### src/rtl/mips_pkg.sv
// mips_pkg: shared widths, $zero index, writeback buffer state and entry types
package mips_pkg;
    localparam int REG_ADDR_W = 5;
    localparam int DATA_W = 32;
    localparam logic [REG_ADDR_W-1:0] ZERO_REG = 5'd0;
    typedef enum logic [1:0] {EMPTY = 2'd0, ONE = 2'd1, FULL = 2'd2} wb_state_t;
    typedef struct packed {
        logic [REG_ADDR_W-1:0] rd;
        logic [DATA_W-1:0] data;
    } wb_entry_t;
endpackage

### src/rtl/writeback_unit_if.sv
// writeback_unit_if: MEM-stage result handshake into the writeback unit
interface writeback_unit_if;
    import mips_pkg::*;
    logic mem_valid;
    logic mem_ready;
    logic mem_regwrite;
    logic mem_memtoreg;
    logic [REG_ADDR_W-1:0] mem_rd;
    logic [DATA_W-1:0] mem_alu;
    logic [DATA_W-1:0] mem_rdata;
    modport master (output mem_valid, mem_regwrite, mem_memtoreg, mem_rd, mem_alu, mem_rdata, input mem_ready);
    modport slave (input mem_valid, mem_regwrite, mem_memtoreg, mem_rd, mem_alu, mem_rdata, output mem_ready);
endinterface

### src/rtl/wb_skid_buffer.sv
// wb_skid_buffer: 2-entry FIFO with flush; vacated slots are zeroed (tail port only with WB_BYPASS_EN)
module wb_skid_buffer import mips_pkg::*; (
    input  logic      Clk,
    input  logic      reset,
    input  logic      push,
    input  logic      pop,
    input  logic      flush,
    input  wb_entry_t din,
    output logic [1:0] count,
    output wb_entry_t head
`ifdef WB_BYPASS_EN
    , output wb_entry_t tail
`endif
);
    wb_state_t state_q, state_d;
    wb_entry_t e0_q, e0_d, e1_q, e1_d;
    logic do_push, do_pop;
    always_comb begin
        do_push = push && state_q != FULL;
        do_pop = pop && state_q != EMPTY;
        state_d = state_q;
        e0_d = e0_q;
        e1_d = e1_q;
        if (flush) begin
            state_d = EMPTY;
            e0_d = '0;
            e1_d = '0;
        end else begin
            case (state_q)
                EMPTY: if (do_push) begin
                    state_d = ONE;
                    e0_d = din;
                end
                ONE: if (do_push) begin
                    state_d = do_pop ? ONE : FULL;
                    e0_d = do_pop ? din : e0_q;
                    e1_d = do_pop ? '0 : din;
                end else if (do_pop) begin
                    state_d = EMPTY;
                    e0_d = '0;
                end
                FULL: if (do_pop) begin
                    state_d = ONE;
                    e0_d = e1_q;
                    e1_d = '0;
                end
                default: state_d = EMPTY;
            endcase
        end
    end
    always_ff @(posedge Clk) begin
        if (!reset) begin
            state_q <= EMPTY;
            e0_q <= '0;
            e1_q <= '0;
        end else begin
            state_q <= state_d;
            e0_q <= e0_d;
            e1_q <= e1_d;
        end
    end
    assign count = state_q;
    assign head = e0_q;
`ifdef WB_BYPASS_EN
    assign tail = state_q == FULL ? e1_q : e0_q;
`endif
endmodule

### src/rtl/writeback_unit.sv
// writeback_unit: buffered register-file writeback with $zero filter; WB_BYPASS_EN adds fwd_* tail forwarding
module writeback_unit import mips_pkg::*; (
    input  logic                  Clk,
    input  logic                  reset,
    writeback_unit_if.slave       mem,
    input  logic                  wr_grant,
    input  logic                  flush,
    output logic                  RegWrite,
    output logic [REG_ADDR_W-1:0] WriteReg,
    output logic [DATA_W-1:0]     WriteData,
    output logic [1:0]            pending
`ifdef WB_BYPASS_EN
    , output logic                  fwd_valid
    , output logic [REG_ADDR_W-1:0] fwd_reg
    , output logic [DATA_W-1:0]     fwd_data
`endif
);
    wb_entry_t din, head;
    logic push;
`ifdef WB_BYPASS_EN
    wb_entry_t tail;
`endif
    always_comb begin
        din.rd = mem.mem_rd;
        din.data = mem.mem_memtoreg ? mem.mem_rdata : mem.mem_alu;
        push = mem.mem_valid && mem.mem_ready && mem.mem_regwrite && mem.mem_rd != ZERO_REG;
    end
    assign mem.mem_ready = pending != 2'd2;
    wb_skid_buffer u_buf (
        .Clk   (Clk),
        .reset (reset),
        .push  (push),
        .pop   (wr_grant),
        .flush (flush),
        .din   (din),
        .count (pending),
        .head  (head)
`ifdef WB_BYPASS_EN
        , .tail (tail)
`endif
    );
    assign RegWrite = pending != 2'd0;
    assign WriteReg = head.rd;
    assign WriteData = head.data;
`ifdef WB_BYPASS_EN
    assign fwd_valid = pending != 2'd0;
    assign fwd_reg = tail.rd;
    assign fwd_data = tail.data;
`endif
endmodule

### src/flat_wrapper.sv
// flat-port wrapper written by rule: the top's interface ports become plain ports
module writeback_unit_flat import mips_pkg::*;
  (Clk, reset, wr_grant, flush, RegWrite, WriteReg, WriteData, pending, mem_mem_valid, mem_mem_regwrite, mem_mem_memtoreg, mem_mem_rd, mem_mem_alu, mem_mem_rdata, mem_mem_ready);
  writeback_unit_if mem_i ();
  input  logic Clk;
  input  logic reset;
  input  logic wr_grant;
  input  logic flush;
  output logic RegWrite;
  output logic [REG_ADDR_W-1:0] WriteReg;
  output logic [DATA_W-1:0] WriteData;
  output logic [1:0] pending;
  input wire logic [$bits(mem_i.mem_valid)-1:0] mem_mem_valid;
  input wire logic [$bits(mem_i.mem_regwrite)-1:0] mem_mem_regwrite;
  input wire logic [$bits(mem_i.mem_memtoreg)-1:0] mem_mem_memtoreg;
  input wire logic [$bits(mem_i.mem_rd)-1:0] mem_mem_rd;
  input wire logic [$bits(mem_i.mem_alu)-1:0] mem_mem_alu;
  input wire logic [$bits(mem_i.mem_rdata)-1:0] mem_mem_rdata;
  output wire logic [$bits(mem_i.mem_ready)-1:0] mem_mem_ready;
  assign mem_i.mem_valid = mem_mem_valid;
  assign mem_i.mem_regwrite = mem_mem_regwrite;
  assign mem_i.mem_memtoreg = mem_mem_memtoreg;
  assign mem_i.mem_rd = mem_mem_rd;
  assign mem_i.mem_alu = mem_mem_alu;
  assign mem_i.mem_rdata = mem_mem_rdata;
  assign mem_mem_ready = mem_i.mem_ready;
  writeback_unit u_core (.Clk(Clk), .reset(reset), .mem(mem_i), .wr_grant(wr_grant), .flush(flush), .RegWrite(RegWrite), .WriteReg(WriteReg), .WriteData(WriteData), .pending(pending));
endmodule
### config.mk
export PLATFORM = ihp-sg13g2
export DESIGN_NAME = writeback_unit_flat
export DESIGN_NICKNAME = d
export VERILOG_FILES = /design/src/rtl/mips_pkg.sv /design/src/rtl/writeback_unit_if.sv /design/src/rtl/wb_skid_buffer.sv /design/src/rtl/writeback_unit.sv /design/src/flat_wrapper.sv
export SDC_FILE = /design/constraint.sdc
export NUM_CORES = 1
export LEC_CHECK = 0
export CAP_MARGIN = 20
export CORE_ASPECT_RATIO = 0.6
export CORE_UTILIZATION = 30
export DETAILED_ROUTE_END_ITERATION = 8
export DONT_BUFFER_PORTS = 1
export HOLD_SLACK_MARGIN = 0.05
export PLACE_DENSITY = 0.41
export SLEW_MARGIN = 10
export SYNTH_ARGS = -nofsm -noshare
export SYNTH_HDL_FRONTEND = slang
export SYNTH_HIERARCHICAL = 1
export SYNTH_SLANG_ARGS = --single-unit
### constraint.sdc
create_clock -name Clk -period 3.15 [get_ports Clk]
set_clock_uncertainty 0.05 [all_clocks]
set_input_delay 0 -clock Clk [delete_from_list [all_inputs] [get_ports Clk]]
set_output_delay 0 -clock Clk [all_outputs]
set_load 0.01 [all_outputs]
### ihp-sg13g2_excerpts/config.mk
# From ihp-sg13g2/config.mk (excerpt)
# The design's config.mk overrides what is set with ?=.
export DONT_USE_CELLS += \
sg13g2_lgcp_1 \
sg13g2_sighold \
sg13g2_slgcp_1 \
sg13g2_dfrbp_2
export MIN_ROUTING_LAYER    ?= Metal2
export MAX_ROUTING_LAYER    ?= Metal5
### ihp-sg13g2_excerpts/tech.lef
# From ihp-sg13g2/lef/sg13g2_tech.lef (excerpt)
LAYER Metal1
  TYPE ROUTING ;
  DIRECTION HORIZONTAL ;
  PITCH 0.42 ;
  WIDTH 0.16 ;
END Metal1
LAYER Metal2
  TYPE ROUTING ;
  DIRECTION VERTICAL ;
  PITCH 0.48 ;
  WIDTH 0.20 ;
END Metal2
LAYER Metal3
  TYPE ROUTING ;
  DIRECTION HORIZONTAL ;
  PITCH 0.42 ;
  WIDTH 0.20 ;
END Metal3
LAYER Metal4
  TYPE ROUTING ;
  DIRECTION VERTICAL ;
  PITCH 0.48 ;
  WIDTH 0.20 ;
END Metal4
LAYER Metal5
  TYPE ROUTING ;
  DIRECTION HORIZONTAL ;
  PITCH 0.42 ;
  WIDTH 0.20 ;
END Metal5
# From ihp-sg13g2/lef/sg13g2_stdcell.lef (excerpt)
SITE CoreSite
  CLASS CORE ;
  SIZE 0.48 BY 3.78 ;
END CoreSite
### ihp-sg13g2_excerpts/setRC.tcl
# From ihp-sg13g2/setRC.tcl (excerpt)
# Resistance in kohm and capacitance in pF, per um of wire. Final timing uses extracted values instead.
set_layer_rc -layer Metal2 -resistance 2.53519E-03 -capacitance 1.69121E-04
set_layer_rc -layer Metal3 -resistance 1.54329E-03 -capacitance 1.82832E-04
set_layer_rc -layer Metal4 -resistance 6.31424E-04 -capacitance 1.66454E-04
set_layer_rc -layer Metal5 -resistance 6.84051E-04 -capacitance 8.57431E-05
set_wire_rc -signal -resistance 2.07259E-03 -capacitance 1.73072E-04
set_wire_rc -clock -resistance 2.48603E-03 -capacitance 1.44812E-04
### ihp-sg13g2_excerpts/cells.lib
/* Excerpt of the cell library that the flow read, with its values unchanged. It holds, for a
   selection of cell families, the type with the most total area after synthesis of run 1. Some
   cells of the worst setup path after synthesis of run 1 are included. Some of that path's arcs
   have their delay table, in full. Everything else is left out. */
/* ihp-sg13g2/lib/sg13g2_stdcell_typ_1p20V_25C.lib */
library (sg13g2_stdcell_typ_1p20V_25C) {
  delay_model : table_lookup;
  capacitive_load_unit (1,pf);
  leakage_power_unit : "1pW";
  time_unit : "1ns";
  voltage_unit : "1V";
  nom_temperature : 25;
  nom_voltage : 1.2;
  operating_conditions (sg13g2_stdcell_typ_1p20V_25C) {
    process : 1;
    temperature : 25;
    voltage : 1.2;
  }
  lu_table_template (TIMING_DELAY_7x7ds1) {
    variable_1 : input_net_transition;
    variable_2 : total_output_net_capacitance;
  }
  cell (sg13g2_a21oi_1) {
    area : 9.072;
    pin (Y) {
      direction : "output";
      function : "!((A1*A2)+B1)";
      timing () {
        related_pin : "A2";
        timing_sense : negative_unate;
        timing_type : combinational;
        cell_rise (TIMING_DELAY_7x7ds1) {
          index_1 ("0.0186, 0.0966, 0.174, 0.3294, 0.6408, 1.263, 2.5074");
          index_2 ("0.001, 0.0234, 0.039, 0.0648, 0.108, 0.18, 0.3");
          values ( \
            "0.0549455, 0.186451, 0.276798, 0.42621, 0.675843, 1.09195, 1.7847", \
            "0.0831245, 0.219637, 0.310125, 0.459486, 0.709508, 1.12567, 1.81979", \
            "0.100136, 0.247476, 0.338835, 0.488364, 0.738427, 1.15533, 1.84734", \
            "0.12236, 0.296557, 0.393826, 0.546295, 0.796906, 1.21322, 1.90683", \
            "0.149599, 0.375366, 0.487611, 0.654506, 0.914106, 1.33362, 2.02739", \
            "0.180584, 0.486707, 0.627909, 0.826543, 1.11728, 1.56075, 2.26428", \
            "0.221985, 0.635455, 0.826465, 1.08257, 1.43728, 1.94731, 2.70578" \
          );
        }
      }
    }
    pin (A1) {
      direction : "input";
      capacitance : 0.00301392;
    }
    pin (A2) {
      direction : "input";
      capacitance : 0.00304949;
    }
    pin (B1) {
      direction : "input";
      capacitance : 0.00287829;
    }
  }
  cell (sg13g2_dfrbpq_1) {
    area : 48.9888;
    cell_leakage_power : 510.516;
    pin (Q) {
      direction : "output";
      function : "IQ";
    }
    pin (CLK) {
      direction : "input";
      capacitance : 0.00276968;
    }
    pin (D) {
      direction : "input";
      capacitance : 0.00141962;
    }
    pin (RESET_B) {
      direction : "input";
      capacitance : 0.00508666;
    }
    ff (IQ,IQN) {
      clear : "RESET_B'";
      clocked_on : "CLK";
      next_state : "D";
    }
  }
  cell (sg13g2_mux2_1) {
    area : 18.144;
    cell_leakage_power : 246.339;
    pin (X) {
      direction : "output";
      function : "(!S*A0)+(S*A1)";
    }
    pin (A0) {
      direction : "input";
      capacitance : 0.00278055;
    }
    pin (A1) {
      direction : "input";
      capacitance : 0.00288461;
    }
    pin (S) {
      direction : "input";
      capacitance : 0.00505031;
    }
  }
  cell (sg13g2_nand3_1) {
    area : 9.072;
    cell_leakage_power : 87.1848;
    pin (Y) {
      direction : "output";
      function : "!(A*B*C)";
      timing () {
        related_pin : "B";
        timing_sense : negative_unate;
        timing_type : combinational;
        cell_fall (TIMING_DELAY_7x7ds1) {
          index_1 ("0.0186, 0.0966, 0.174, 0.3294, 0.6408, 1.263, 2.5074");
          index_2 ("0.001, 0.0234, 0.039, 0.0648, 0.108, 0.18, 0.3");
          values ( \
            "0.0533148, 0.188643, 0.281644, 0.435409, 0.692412, 1.12095, 1.83511", \
            "0.0793009, 0.223065, 0.316535, 0.470481, 0.727995, 1.15692, 1.87092", \
            "0.0964369, 0.254611, 0.349713, 0.504202, 0.761771, 1.19054, 1.9057", \
            "0.119542, 0.308527, 0.411013, 0.569884, 0.82877, 1.25777, 1.97299", \
            "0.151558, 0.395689, 0.514605, 0.689952, 0.960926, 1.39386, 2.10871", \
            "0.19783, 0.52577, 0.675432, 0.886294, 1.19177, 1.65365, 2.38264", \
            "0.268195, 0.709684, 0.911292, 1.18024, 1.55747, 2.09096, 2.88425" \
          );
        }
      }
    }
    pin (A) {
      direction : "input";
      capacitance : 0.00287977;
    }
    pin (B) {
      direction : "input";
      capacitance : 0.00300949;
    }
    pin (C) {
      direction : "input";
      capacitance : 0.00297917;
    }
  }
  cell (sg13g2_o21ai_1) {
    area : 9.072;
    cell_leakage_power : 126.64;
    pin (Y) {
      direction : "output";
      function : "!((A1+A2)*B1)";
    }
    pin (A1) {
      direction : "input";
      capacitance : 0.00337155;
    }
    pin (A2) {
      direction : "input";
      capacitance : 0.0033406;
    }
    pin (B1) {
      direction : "input";
      capacitance : 0.00320963;
    }
  }
}
* Cells and area after synthesis of run 1, for the excerpt's cell types *
instances and area
  cell type         number  total area (um^2)
  dfrbpq_1          76      3723.1
  o21ai_1           75      680.4
  nand3_1           73      662.3
  mux2_1            31      562.5
  a21oi_1           39      353.8
  other types (23)  269     2797.7
  total             563     8779.8

* Slew, load and delay along the worst setup path after synthesis of run 1 *
OpenSTA, ideal clock, no wires.

launch
  path kind = reg-to-reg
  launch clock arrival = 0.0000 ns

arc by arc
  cell type  pins      edge in and out  input transition (ns)  fanout  load capacitance (pF)  cell delay (ns)
  dfrbpq_1   CLK -> Q  rise -> rise     0.0000                 4       0.0241                 0.2144
  inv_1      A -> Y    rise -> fall     0.1059                 2       0.0058                 0.0584
  a221oi_1   A1 -> Y   fall -> rise     0.0404                 1       0.0039                 0.1404
  buf_4      A -> X    rise -> rise     0.1199                 8       0.0243                 0.1410
  nand3b_1   B -> Y    rise -> fall     0.0452                 2       0.0061                 0.0965
  o21ai_1    B1 -> Y   fall -> rise     0.0797                 1       0.0087                 0.0768
  buf_8      A -> X    rise -> rise     0.1238                 10      0.0738                 0.1315
  buf_16     A -> X    rise -> rise     0.0532                 10      0.0312                 0.0787
  nand3_1    B -> Y    rise -> fall     0.0233                 1       0.0030                 0.0670
  a21oi_1    A2 -> Y   fall -> rise     0.0537                 1       0.0014                 0.0701

end of the path
  arrival time = 1.0749 ns
  required time = 2.9738 ns
  slack = 1.8990 ns

==> qor.yml, run 1 <==
finish:
  syn_to_final_growth_pct: 25.3
  multiInputGateArea_sq_um: 3800
  antenna_cells: 0
  finalNetCount: 832
  seq_area_sq_um: 3720
  drive_gt1_share_pct: 3.30
  final_util_pct: 38.8
  final_cells: 758
  fillers: 1840
  final_area_sq_um: 11000
detailed_routing:
  firstDrtPassIters: 6
  drc: 0
  drt_iter0_markers: 200
  avgViaCountPerCell: 5.70
  wl_per_cell_um: 27.1
  via_count: 4320
  wl_mm: 20.6
  ant_nets: 0
sta:
  whs_ps: 58.6
  fin_ws_ps: 684
  finalHoldViolations: 0
  setup-violations-final: 0
  max_slew_margin_pct: 80.6
  grt_setup_unrepaired: "false"
  slew_violations: 0
  min_period_over_period_pct: 78.3
  fmax_mhz: 406
  period_needed_ps: 2470
  setup_tns_ps: 0
  drv_fanout: 1
  worst_pin_slew_ps: 486
synth:
  avgSynthCellArea_sq_um: 15.6
  yosysMostFrequentCell: "dfrbpq_1"
  synthDistinctLibCells: 28
  seq_area_frac_synth_pct: 42.4
  synth_area_sq_um: 8780
  yosysTopAreaCell: "dfrbpq_1"
  yosys_most_used_dff: "dfrbpq_1"
  synth_seq_cells: 76
  netlist_instances: 563
  ys_warn_count: 5
  synthTopCellsByArea: "dfrbpq_1 42%, o21ai_1 7.7%, nand3_1 7.5%, mux2_1 6.4%, nand2_1 6.2%"
  synth_common_cells: "76 x dfrbpq_1, 75 x nand2_1, 75 x o21ai_1"
  synth.top_cell.area_share_pct: 42.4
placement:
  gp_congestion: 0.506
  dpl_worst_slack_ps: 1150
  numPlacedInstances: 648
  hpwlAfterDp_mm: 15.6
  place_area_sq_um: 8770
  portBuffers: 0
power:
  power.switching_mw: 0.460
  powerDensity_nw_per_um2: 243
  internal-power_mw: 2.21
  finalPower_mw: 2.67
  power_frac_clock_pct: 41.4
  max-vdd-ir-drop_mv: 2.87
  p_sw_share_pct: 17.2
  seq_power_share_pct: 50.1
  p_comb_share_pct: 8.5
  p_leak_nw: 1140
floorplanning:
  dieArea_sq_um: 42900
  ios: 117
  die_w_um: 256
  taps: 0
  core.rowCount: 34
  die_y_um: 168
  core_sq_um: 28300
  start_util_pct: 31.0
worst_setup_path:
  cpMostUsedCell: "dlygate4sd3_1"
  slowest_stage: "dlygate4sd3_1"
  critPathMaxFanout: 8
  path_cells: "dlygate4sd3_1 > nand2_1 > dlygate4sd3_1 > a221oi_1 > nand3b_1 > o21ai_1 > buf_1 > nand3_1 > dlygate4sd3_1 > a21oi_1 > dlygate4sd3_1"
  slowest_delay_ps: 400
  cp-end-kind: "register"
  criticalPathCategory: "primary input to register"
  cp.required_ps: 3280
  start_kind: "primary input"
  crit_arrival_ps: 2590
clock_tree:
  cts_tree: "done"
  clockBufferDepth: 2
  postCtsSetupRepairBufs: 0
  cts_num_sinks: 76
  path_clk_slew_ps: 30
  clkLatencyLatePin_ps: 290
  cts-root-buf: "buf_8"
  cts_buffers: 17
  cts_max_level: 4
outcome:
  violations: "max-fanout violations"
  status: "finished with violations"
global_routing:
  antenna_found_initial: 0
  gr-total-overflow: 0
  grt_max_degree: 33
  grt_first_pass_wirelength_mm: 31.8
  grt_pass1_vias: 4558
  gr-usage-all-layers_pct: 6.47
job:
  maxCapViolations: 0
min_path:
  hp-class: "primary input to register"
cell families after synthesis:
family	count (synthesis)	synth area share, %
other	1	0.0827
AND/OR/NAND/NOR	236	23.7
AO/OA/AOI/OAI	120	12.6
multiplexers	33	6.86
flip-flops	76	42.4
buffers and inverters	97	14.3
cell usage in the layout (no fill, tap or decap), types with 2 or more instances in the layout:
cell type | synthesis | layout
a21oi_1 | 39 | 39
a221oi_1 | 2 | 2
a22oi_1 | 3 | 3
buf_1 | 13 | 64
buf_16 | 8 | 16
dfrbpq_1 | 76 | 76
dlygate4sd3_1 | 0 | 89
inv_1 | 41 | 45
mux2_1 | 31 | 31
mux2_2 | 2 | 2
nand2_1 | 75 | 75
nand2b_1 | 39 | 39
nand3_1 | 73 | 73
nand4_1 | 36 | 36
nor2_1 | 3 | 3
nor2b_2 | 2 | 2
o21ai_1 | 75 | 75
or2_1 | 3 | 3
tiehi | 1 | 76
final timing paths:
kind | endpoint | slack, ps | from | cells past startpoint
worst max-delay path | u_core/u_buf/e1_q[32]$_SDFFE_PP0P_ | 680 | mem_mem_valid | 11
worst min-delay path | u_core/u_buf/head[17]$_SDFFE_PP0P_ | 60 | mem_mem_memtoreg | 5
worst max register to register | u_core/u_buf/e1_q[32]$_SDFFE_PP0P_ | 790 | u_core/u_buf/count[0]$_SDFFE_PP0P_ | 9
worst min register to register | u_core/u_buf/e1_q[29]$_SDFFE_PP0P_ | 240 | u_core/u_buf/e1_q[29]$_SDFFE_PP0P_ | 2
power groups by stage:
stage / sequential, mW / clock [mW] / combinational (mW)
2_1_floorplan: 1.35 / 0 / 0.153
6_report: 1.34 / 1.11 / 0.227
3_3_place_gp: 1.35 / 0 / 0.150
5_1_grt: 1.34 / 1.17 / 0.251
3_5_place_dp: 1.35 / 0 / 0.151
4_1_cts: 1.34 / 1.13 / 0.226
layout make-up:
type                            instances  area share (%)
Multi-Input combinational cell        389            34.5
Clock buffer                           17            6.81
Inverter                               42            2.10
Clock inverter                          4           0.198
Timing Repair Buffer                  154            17.5
Sequential cell                        76            33.9
Tie cell                               76            5.01
critical path, delay by kind of cell:
family          cells  cell delay [ps]
compound gates      3              500
buf+inv             5             1720
simple gates        3              350
routing by layer:
metal | routed length [um] | global-route usage [%] | share of wire (%)
Metal2 | 10500 | 14.7 | 51
Metal4 | 156 | 0 | 0.76
Metal5 | 0 | 0 | 0
Metal3 | 9930 | 11.4 | 48
registers in the layout, summed over array words and instances, names as in the netlist:
name	flops
u_core/u_buf/e1_q	37
u_core/u_buf/head	37
u_core/u_buf/count	2
timing repair:
item,in CTS,in global routing
hold buffers,89,0
gates resized for setup,0,0
endpoints found under the hold margin,70,0
No activity file was read; power rests on OpenSTA's default activity.
==> run 2: changes to the inputs <==
clock period = 2.4 ns   (was 3.15 ns; I/O delays follow)
==> qor.yml, run 2 (synthesized netlist as in run 1, its figures left out) <==
outcome:
  status: "finished with violations"
  violations: "max-fanout violations"
finish:
  finalNetCount: 830
  drive_gt1_share_pct: 3.97
  final_cell_mix: "82 x dlygate4sd3_1, 76 x dfrbpq_1, 76 x tiehi"
  antenna_cells: 0
  syn_to_final_growth_pct: 24.6
  fillers: 1806
  layout_commonest_cell: "dlygate4sd3_1"
  final_cells: 756
clock_tree:
  path_clk_slew_ps: 30
  cts_max_level: 4
  cts_tree: "done"
  cts-resized-gates: 0
  cts_buffers: 17
  cts_num_sinks: 76
  clkLatencyLatePin_ps: 300
  cts-root-buf: "buf_8"
  clockBufferDepth: 2
global_routing:
  grt_max_degree: 33
  gr-total-overflow: 0
  grt_first_pass_wirelength_mm: 32.0
  gr-usage-all-layers_pct: 6.56
  antenna_found_initial: 0
  grt_pass1_vias: 4622
detailed_routing:
  via_count: 4313
  drc: 0
  firstDrtPassIters: 4
  drt_iter0_markers: 216
  avgViaCountPerCell: 5.71
  wl_per_cell_um: 27.5
  wl_mm: 20.8
  ant_nets: 0
floorplanning:
  die_y_um: 168
  taps: 0
  die_w_um: 256
  core.rowCount: 34
  start_util_pct: 31.0
  ios: 117
  core_sq_um: 28300
  dieArea_sq_um: 42900
sta:
  drv_fanout: 1
  slew_violations: 0
  setup_tns_ps: 0
  max_slew_margin_pct: 79.9
  period_needed_ps: 2210
  fmax_mhz: 452
  setup-violations-final: 0
  whs_ps: 50.1
  worst_pin_slew_ps: 505
  grt_setup_unrepaired: "false"
  fin_ws_ps: 187
  min_period_over_period_pct: 92.2
  finalHoldViolations: 0
min_path:
  hp-class: "primary input to register"
  min_from: "flush"
power:
  power.switching_mw: 0.611
  finalPower_mw: 3.51
  p_sw_share_pct: 17.4
  p_comb_share_pct: 8.5
  internal-power_mw: 2.90
  p_leak_nw: 1150
  max-vdd-ir-drop_mv: 5.49
  powerDensity_nw_per_um2: 321
  power_frac_clock_pct: 41.5
  seq_power_share_pct: 50.0
placement:
  portBuffers: 0
  dpl_worst_slack_ps: 456
  gp_congestion: 0.505
  numPlacedInstances: 653
  hpwlAfterDp_mm: 15.7
worst_setup_path:
  timing.rr.start: "u_core/u_buf/count[1]$_SDFFE_PP0P_"
  crit_arrival_ps: 2350
  cp.required_ps: 2530
  rrSetupSlack_ps: 300
  cp-end-kind: "register"
  criticalPathCategory: "primary input to register"
  critPathMaxFanout: 8
  crit_start: "mem_mem_valid"
  start_kind: "primary input"
job:
  maxCapViolations: 0
[run 2: changes by cell type in the layout (fill, tap and decap cells not counted)]
cell           delta
buf_2             +4
buf_4             +1
dlygate4sd3_1     -7
[run 2: worst max-delay path, cell delays in order]
cell and delay, ps:
dlygate4sd3_1 350, nand2_1 50, dlygate4sd3_1 380, a221oi_1 330, nor2_1 320, buf_1 170
o21ai_1 110, nand4_1 150, o21ai_1 110, dlygate4sd3_1 380
[run 2: layout make-up]
cell class                      count  area, sq um  area share (%)
Multi-Input combinational cell    389         3800            34.7
Sequential cell                    76         3720            34.0
Timing Repair Buffer              152         1860            17.0
Clock buffer                       17          749            6.85
Tie cell                           76          552            5.04
Inverter                           42          230            2.11
Clock inverter                      4         21.8           0.199
[run 2: routing by layer]
layer | up-vias | GRT usage, % | wire length (um)
Metal1 | 2305 | - | -
Metal4 | 0 | 0 | 222
Metal2 | 1947 | 15.3 | 10800
Metal5 | - | 0 | 0
Metal3 | 61 | 11.3 | 9820
[run 2: power by group through the flow]
stage | combinational (mW) | sequential [mW] | clock [mW]
floorplan | 0.201 | 1.77 | 0
global placement | 0.202 | 1.77 | 0
detailed placement | 0.204 | 1.77 | 0
CTS | 0.297 | 1.76 | 1.49
global route | 0.329 | 1.76 | 1.54
finish | 0.297 | 1.75 | 1.46
[run 2: path summary, 6_finish.rpt]
kind / end / depth (start not counted)
max: u_core/u_buf/head[27]$_SDFFE_PP0P_ / 10
min: u_core/u_buf/e1_q[24]$_SDFFE_PP0P_ / 3
max reg2reg: u_core/u_buf/head[27]$_SDFFE_PP0P_ / 7
min reg2reg: u_core/u_buf/e1_q[29]$_SDFFE_PP0P_ / 2
[run 2: per-stage QoR]
stage | instance area (sq um) | utilization (%)
CTS | 10900 | 38.6
finish | 10900 | 38.6
detailed placement | 8830 | 31.2
global placement | 8830 | 31.2
floorplan | 9320 | -
global route | 10900 | 38.6
[run 2: repair_timing]
item | in CTS | in global routing
endpoints found under the hold margin | 75 | 0
setup buffers | 0 | 0
hold buffers | 82 | 0
==> run 3: changes to the inputs <==
ABC_AREA = 1   (was default)
==> qor.yml, run 3 <==
sta:
  period_needed_ps: 2080
  finalHoldViolations: 0
  min_period_over_period_pct: 86.6
  drv_fanout: 1
  setup-violations-final: 0
  grt_setup_unrepaired: "false"
  fmax_mhz: 481
  fin_ws_ps: 322
  max_slew_margin_pct: 88.6
  worst_pin_slew_ps: 286
  setup_tns_ps: 0
  slew_violations: 0
global_routing:
  gr-usage-all-layers_pct: 6.23
  gr-total-overflow: 0
  grt_pass1_vias: 4481
  grt_max_degree: 33
  antenna_found_initial: 0
  grt_first_pass_wirelength_mm: 30.8
floorplanning:
  dieArea_sq_um: 43200
  core.rowCount: 34
  die_w_um: 257
  core_sq_um: 28500
  ios: 117
  die_y_um: 168
  start_util_pct: 31.1
  taps: 0
finish:
  syn_to_final_growth_pct: 25.7
  drive_gt1_share_pct: 17.7
  final_cell_mix: "76 x dfrbpq_1, 76 x tiehi, 75 x dlygate4sd3_1"
  finalNetCount: 854
  seq_area_sq_um: 3720
  final_util_pct: 39.1
  antenna_cells: 0
  fillers: 1836
  multiInputGateArea_sq_um: 4190
  final_area_sq_um: 11200
  final_cells: 780
worst_setup_path:
  crit_buf_inv: 5
  cp-end-kind: "register"
  slowest_delay_ps: 370
  timing.rr.start: "u_core/u_buf/count[1]$_SDFFE_PP0P_"
  criticalPathCategory: "register to register"
  cp.required_ps: 2530
  critPathMaxFanout: 8
  crit_family: "buffers and inverters"
  slowest_stage: "dlygate4sd3_1"
  cpMostUsedCell: "nor2_1"
  r2r_cells: 12
  crit_arrival_ps: 2210
  start_kind: "register"
  path_cells: "inv_1 > nor2_1 > nor2_1 > nor2b_1 > nand3_1 > nand2_1 > inv_2 > buf_1 > buf_1 > a21oi_1 > nor2_1 > dlygate4sd3_1"
  r2r_end: "u_core/u_buf/e1_q[32]$_SDFFE_PP0P_"
  rrSetupSlack_ps: 320
synth:
  avgSynthCellArea_sq_um: 14.9
  netlist_instances: 596
  synthDistinctLibCells: 23
  yosys.area_share.simple_pct: 32.7
  synth_comb_area_leader: "simple AND/OR/NAND/NOR gates"
  synth_xor_area_share_pct: 0
  synth_common_cells: "76 x dfrbpq_1, 66 x nor2_1, 61 x nand2_2"
  synth_seq_cells: 76
  yosysTopAreaCell: "dfrbpq_1"
  synthMuxAreaShare_pct: 6.58
  seq_area_frac_synth_pct: 42.0
  synth-compound-area-share_pct: 7.91
  synth_area_sq_um: 8870
  synthTopCellsByArea: "dfrbpq_1 42%, nand2_2 7.5%, nor2_2 6.4%, mux2_1 6.1%, nor2_1 5.4%"
  synth.top_cell.area_share_pct: 42.0
  ys_warn_count: 5
  yosysMostFrequentCell: "dfrbpq_1"
  yosys_most_used_dff: "dfrbpq_1"
detailed_routing:
  firstDrtPassIters: 4
  via_count: 3973
  ant_nets: 0
  drc: 0
  drt_iter0_markers: 164
  avgViaCountPerCell: 5.09
  wl_per_cell_um: 25.1
  wl_mm: 19.6
placement:
  place_area_sq_um: 9160
  numPlacedInstances: 684
  portBuffers: 0
  gp_congestion: 0.509
  dpl_worst_slack_ps: 568
  hpwlAfterDp_mm: 14.8
clock_tree:
  path_clk_slew_ps: 30
  cts_buffers: 17
  cts_num_sinks: 76
  cts_max_level: 4
  cts_tree: "done"
  postCtsSetupRepairBufs: 0
  cts-root-buf: "buf_8"
  clockBufferDepth: 2
  clkLatencyLatePin_ps: 300
power:
  max-vdd-ir-drop_mv: 6.87
  p_leak_nw: 1140
  powerDensity_nw_per_um2: 320
min_path:
  hp-class: "primary input to register"
  worstHoldEndpoint: "u_core/u_buf/head[29]$_SDFFE_PP0P_"
  whs_path_depth: 4
  min_from: "reset"
job:
  maxCapViolations: 0
outcome:
  status: "finished with violations"
  violations: "max-fanout violations"
run 3: changes by cell type in the layout (fill, tap and decap cells not counted), moves of 36 or more:
cell,before,now
nand4_1,36,0
nor2_2,0,52
nor2_1,3,66
nor2b_1,1,41
nand2b_1,39,2
o21ai_1,75,38
nand2_2,0,61
run 3: kinds of logic (layout without fill, tap and decap cells):
logic type / count (synthesis) / in the layout
muxes: 32 / 32
and+or+nand+nor: 321 / 321
other: 1 / 76
DFF: 76 / 76
buffers and inverters: 89 / 198
AOI/OAI and AO/OA: 77 / 77
run 3: timing repair:
action                    in CTS  in global routing
resized for setup              0                  0
hold buffers                  75                  0
hold endpoints to repair      76                  0
run 3: worst max-delay path by stage:
stage / start / endpoint / cells after the start
2_1_floorplan: u_core/u_buf/count[1]$_SDFFE_PP0P_ / u_core/u_buf/head[24]$_SDFFE_PP0P_ / 12
3_3_place_gp: u_core/u_buf/count[1]$_SDFFE_PP0P_ / u_core/u_buf/head[12]$_SDFFE_PP0P_ / 12
3_5_place_dp: u_core/u_buf/count[1]$_SDFFE_PP0P_ / u_core/u_buf/head[19]$_SDFFE_PP0P_ / 12
4_1_cts: u_core/u_buf/count[1]$_SDFFE_PP0P_ / u_core/u_buf/e1_q[32]$_SDFFE_PP0P_ / 12
5_1_grt: u_core/u_buf/count[1]$_SDFFE_PP0P_ / u_core/u_buf/e1_q[32]$_SDFFE_PP0P_ / 12
6_report: u_core/u_buf/count[1]$_SDFFE_PP0P_ / u_core/u_buf/e1_q[32]$_SDFFE_PP0P_ / 12
run 3: worst register-to-register path: stages (launching register included):
cell           delay [ps]
dfrbpq_1              250
inv_1                  70
nor2_1                 90
nor2_1                 60
nor2b_1                80
nand3_1                70
nand2_1               260
inv_2                 130
buf_1                 240
buf_1                 180
a21oi_1                60
nor2_1                 60
dlygate4sd3_1         370
run 3: layout make-up:
type / count / share of cell area [%]
multi-input cells: 430 / 37.6
flip-flops and latches: 76 / 33.4
repair buffers: 133 / 15.0
clock buffers: 17 / 6.72
tie cells: 76 / 4.95
inverters: 44 / 2.16
clock inverters: 4 / 0.195
run 3: power by group:
group	internal [mW]	switching, mW
sequential	1.75	0.0183
combinational	0.178	0.158
clock	1.00	0.455
total	2.93	0.631
run 3: per-layer routing:
metal   GRT usage [%]  vias to the layer above  share of wire [%]  routed length (um)
Metal1              -                     2224                  -                   -
Metal4              0                        0               0.11                  21
Metal5              0                        -                  0                   0
Metal3           10.9                       14                 47                9250
Metal2           14.3                     1735                 53               10300
run 3: stage by stage:
step / hold slack, ps / power [mW]
6_report: 61.9 / 3.56
5_1_grt: 74.0 / 3.69
4_1_cts: 50.7 / 3.60
3_5_place_dp: 86.6 / 2.04
3_3_place_gp: 84.2 / 2.04
2_1_floorplan: 76.3 / 2.02
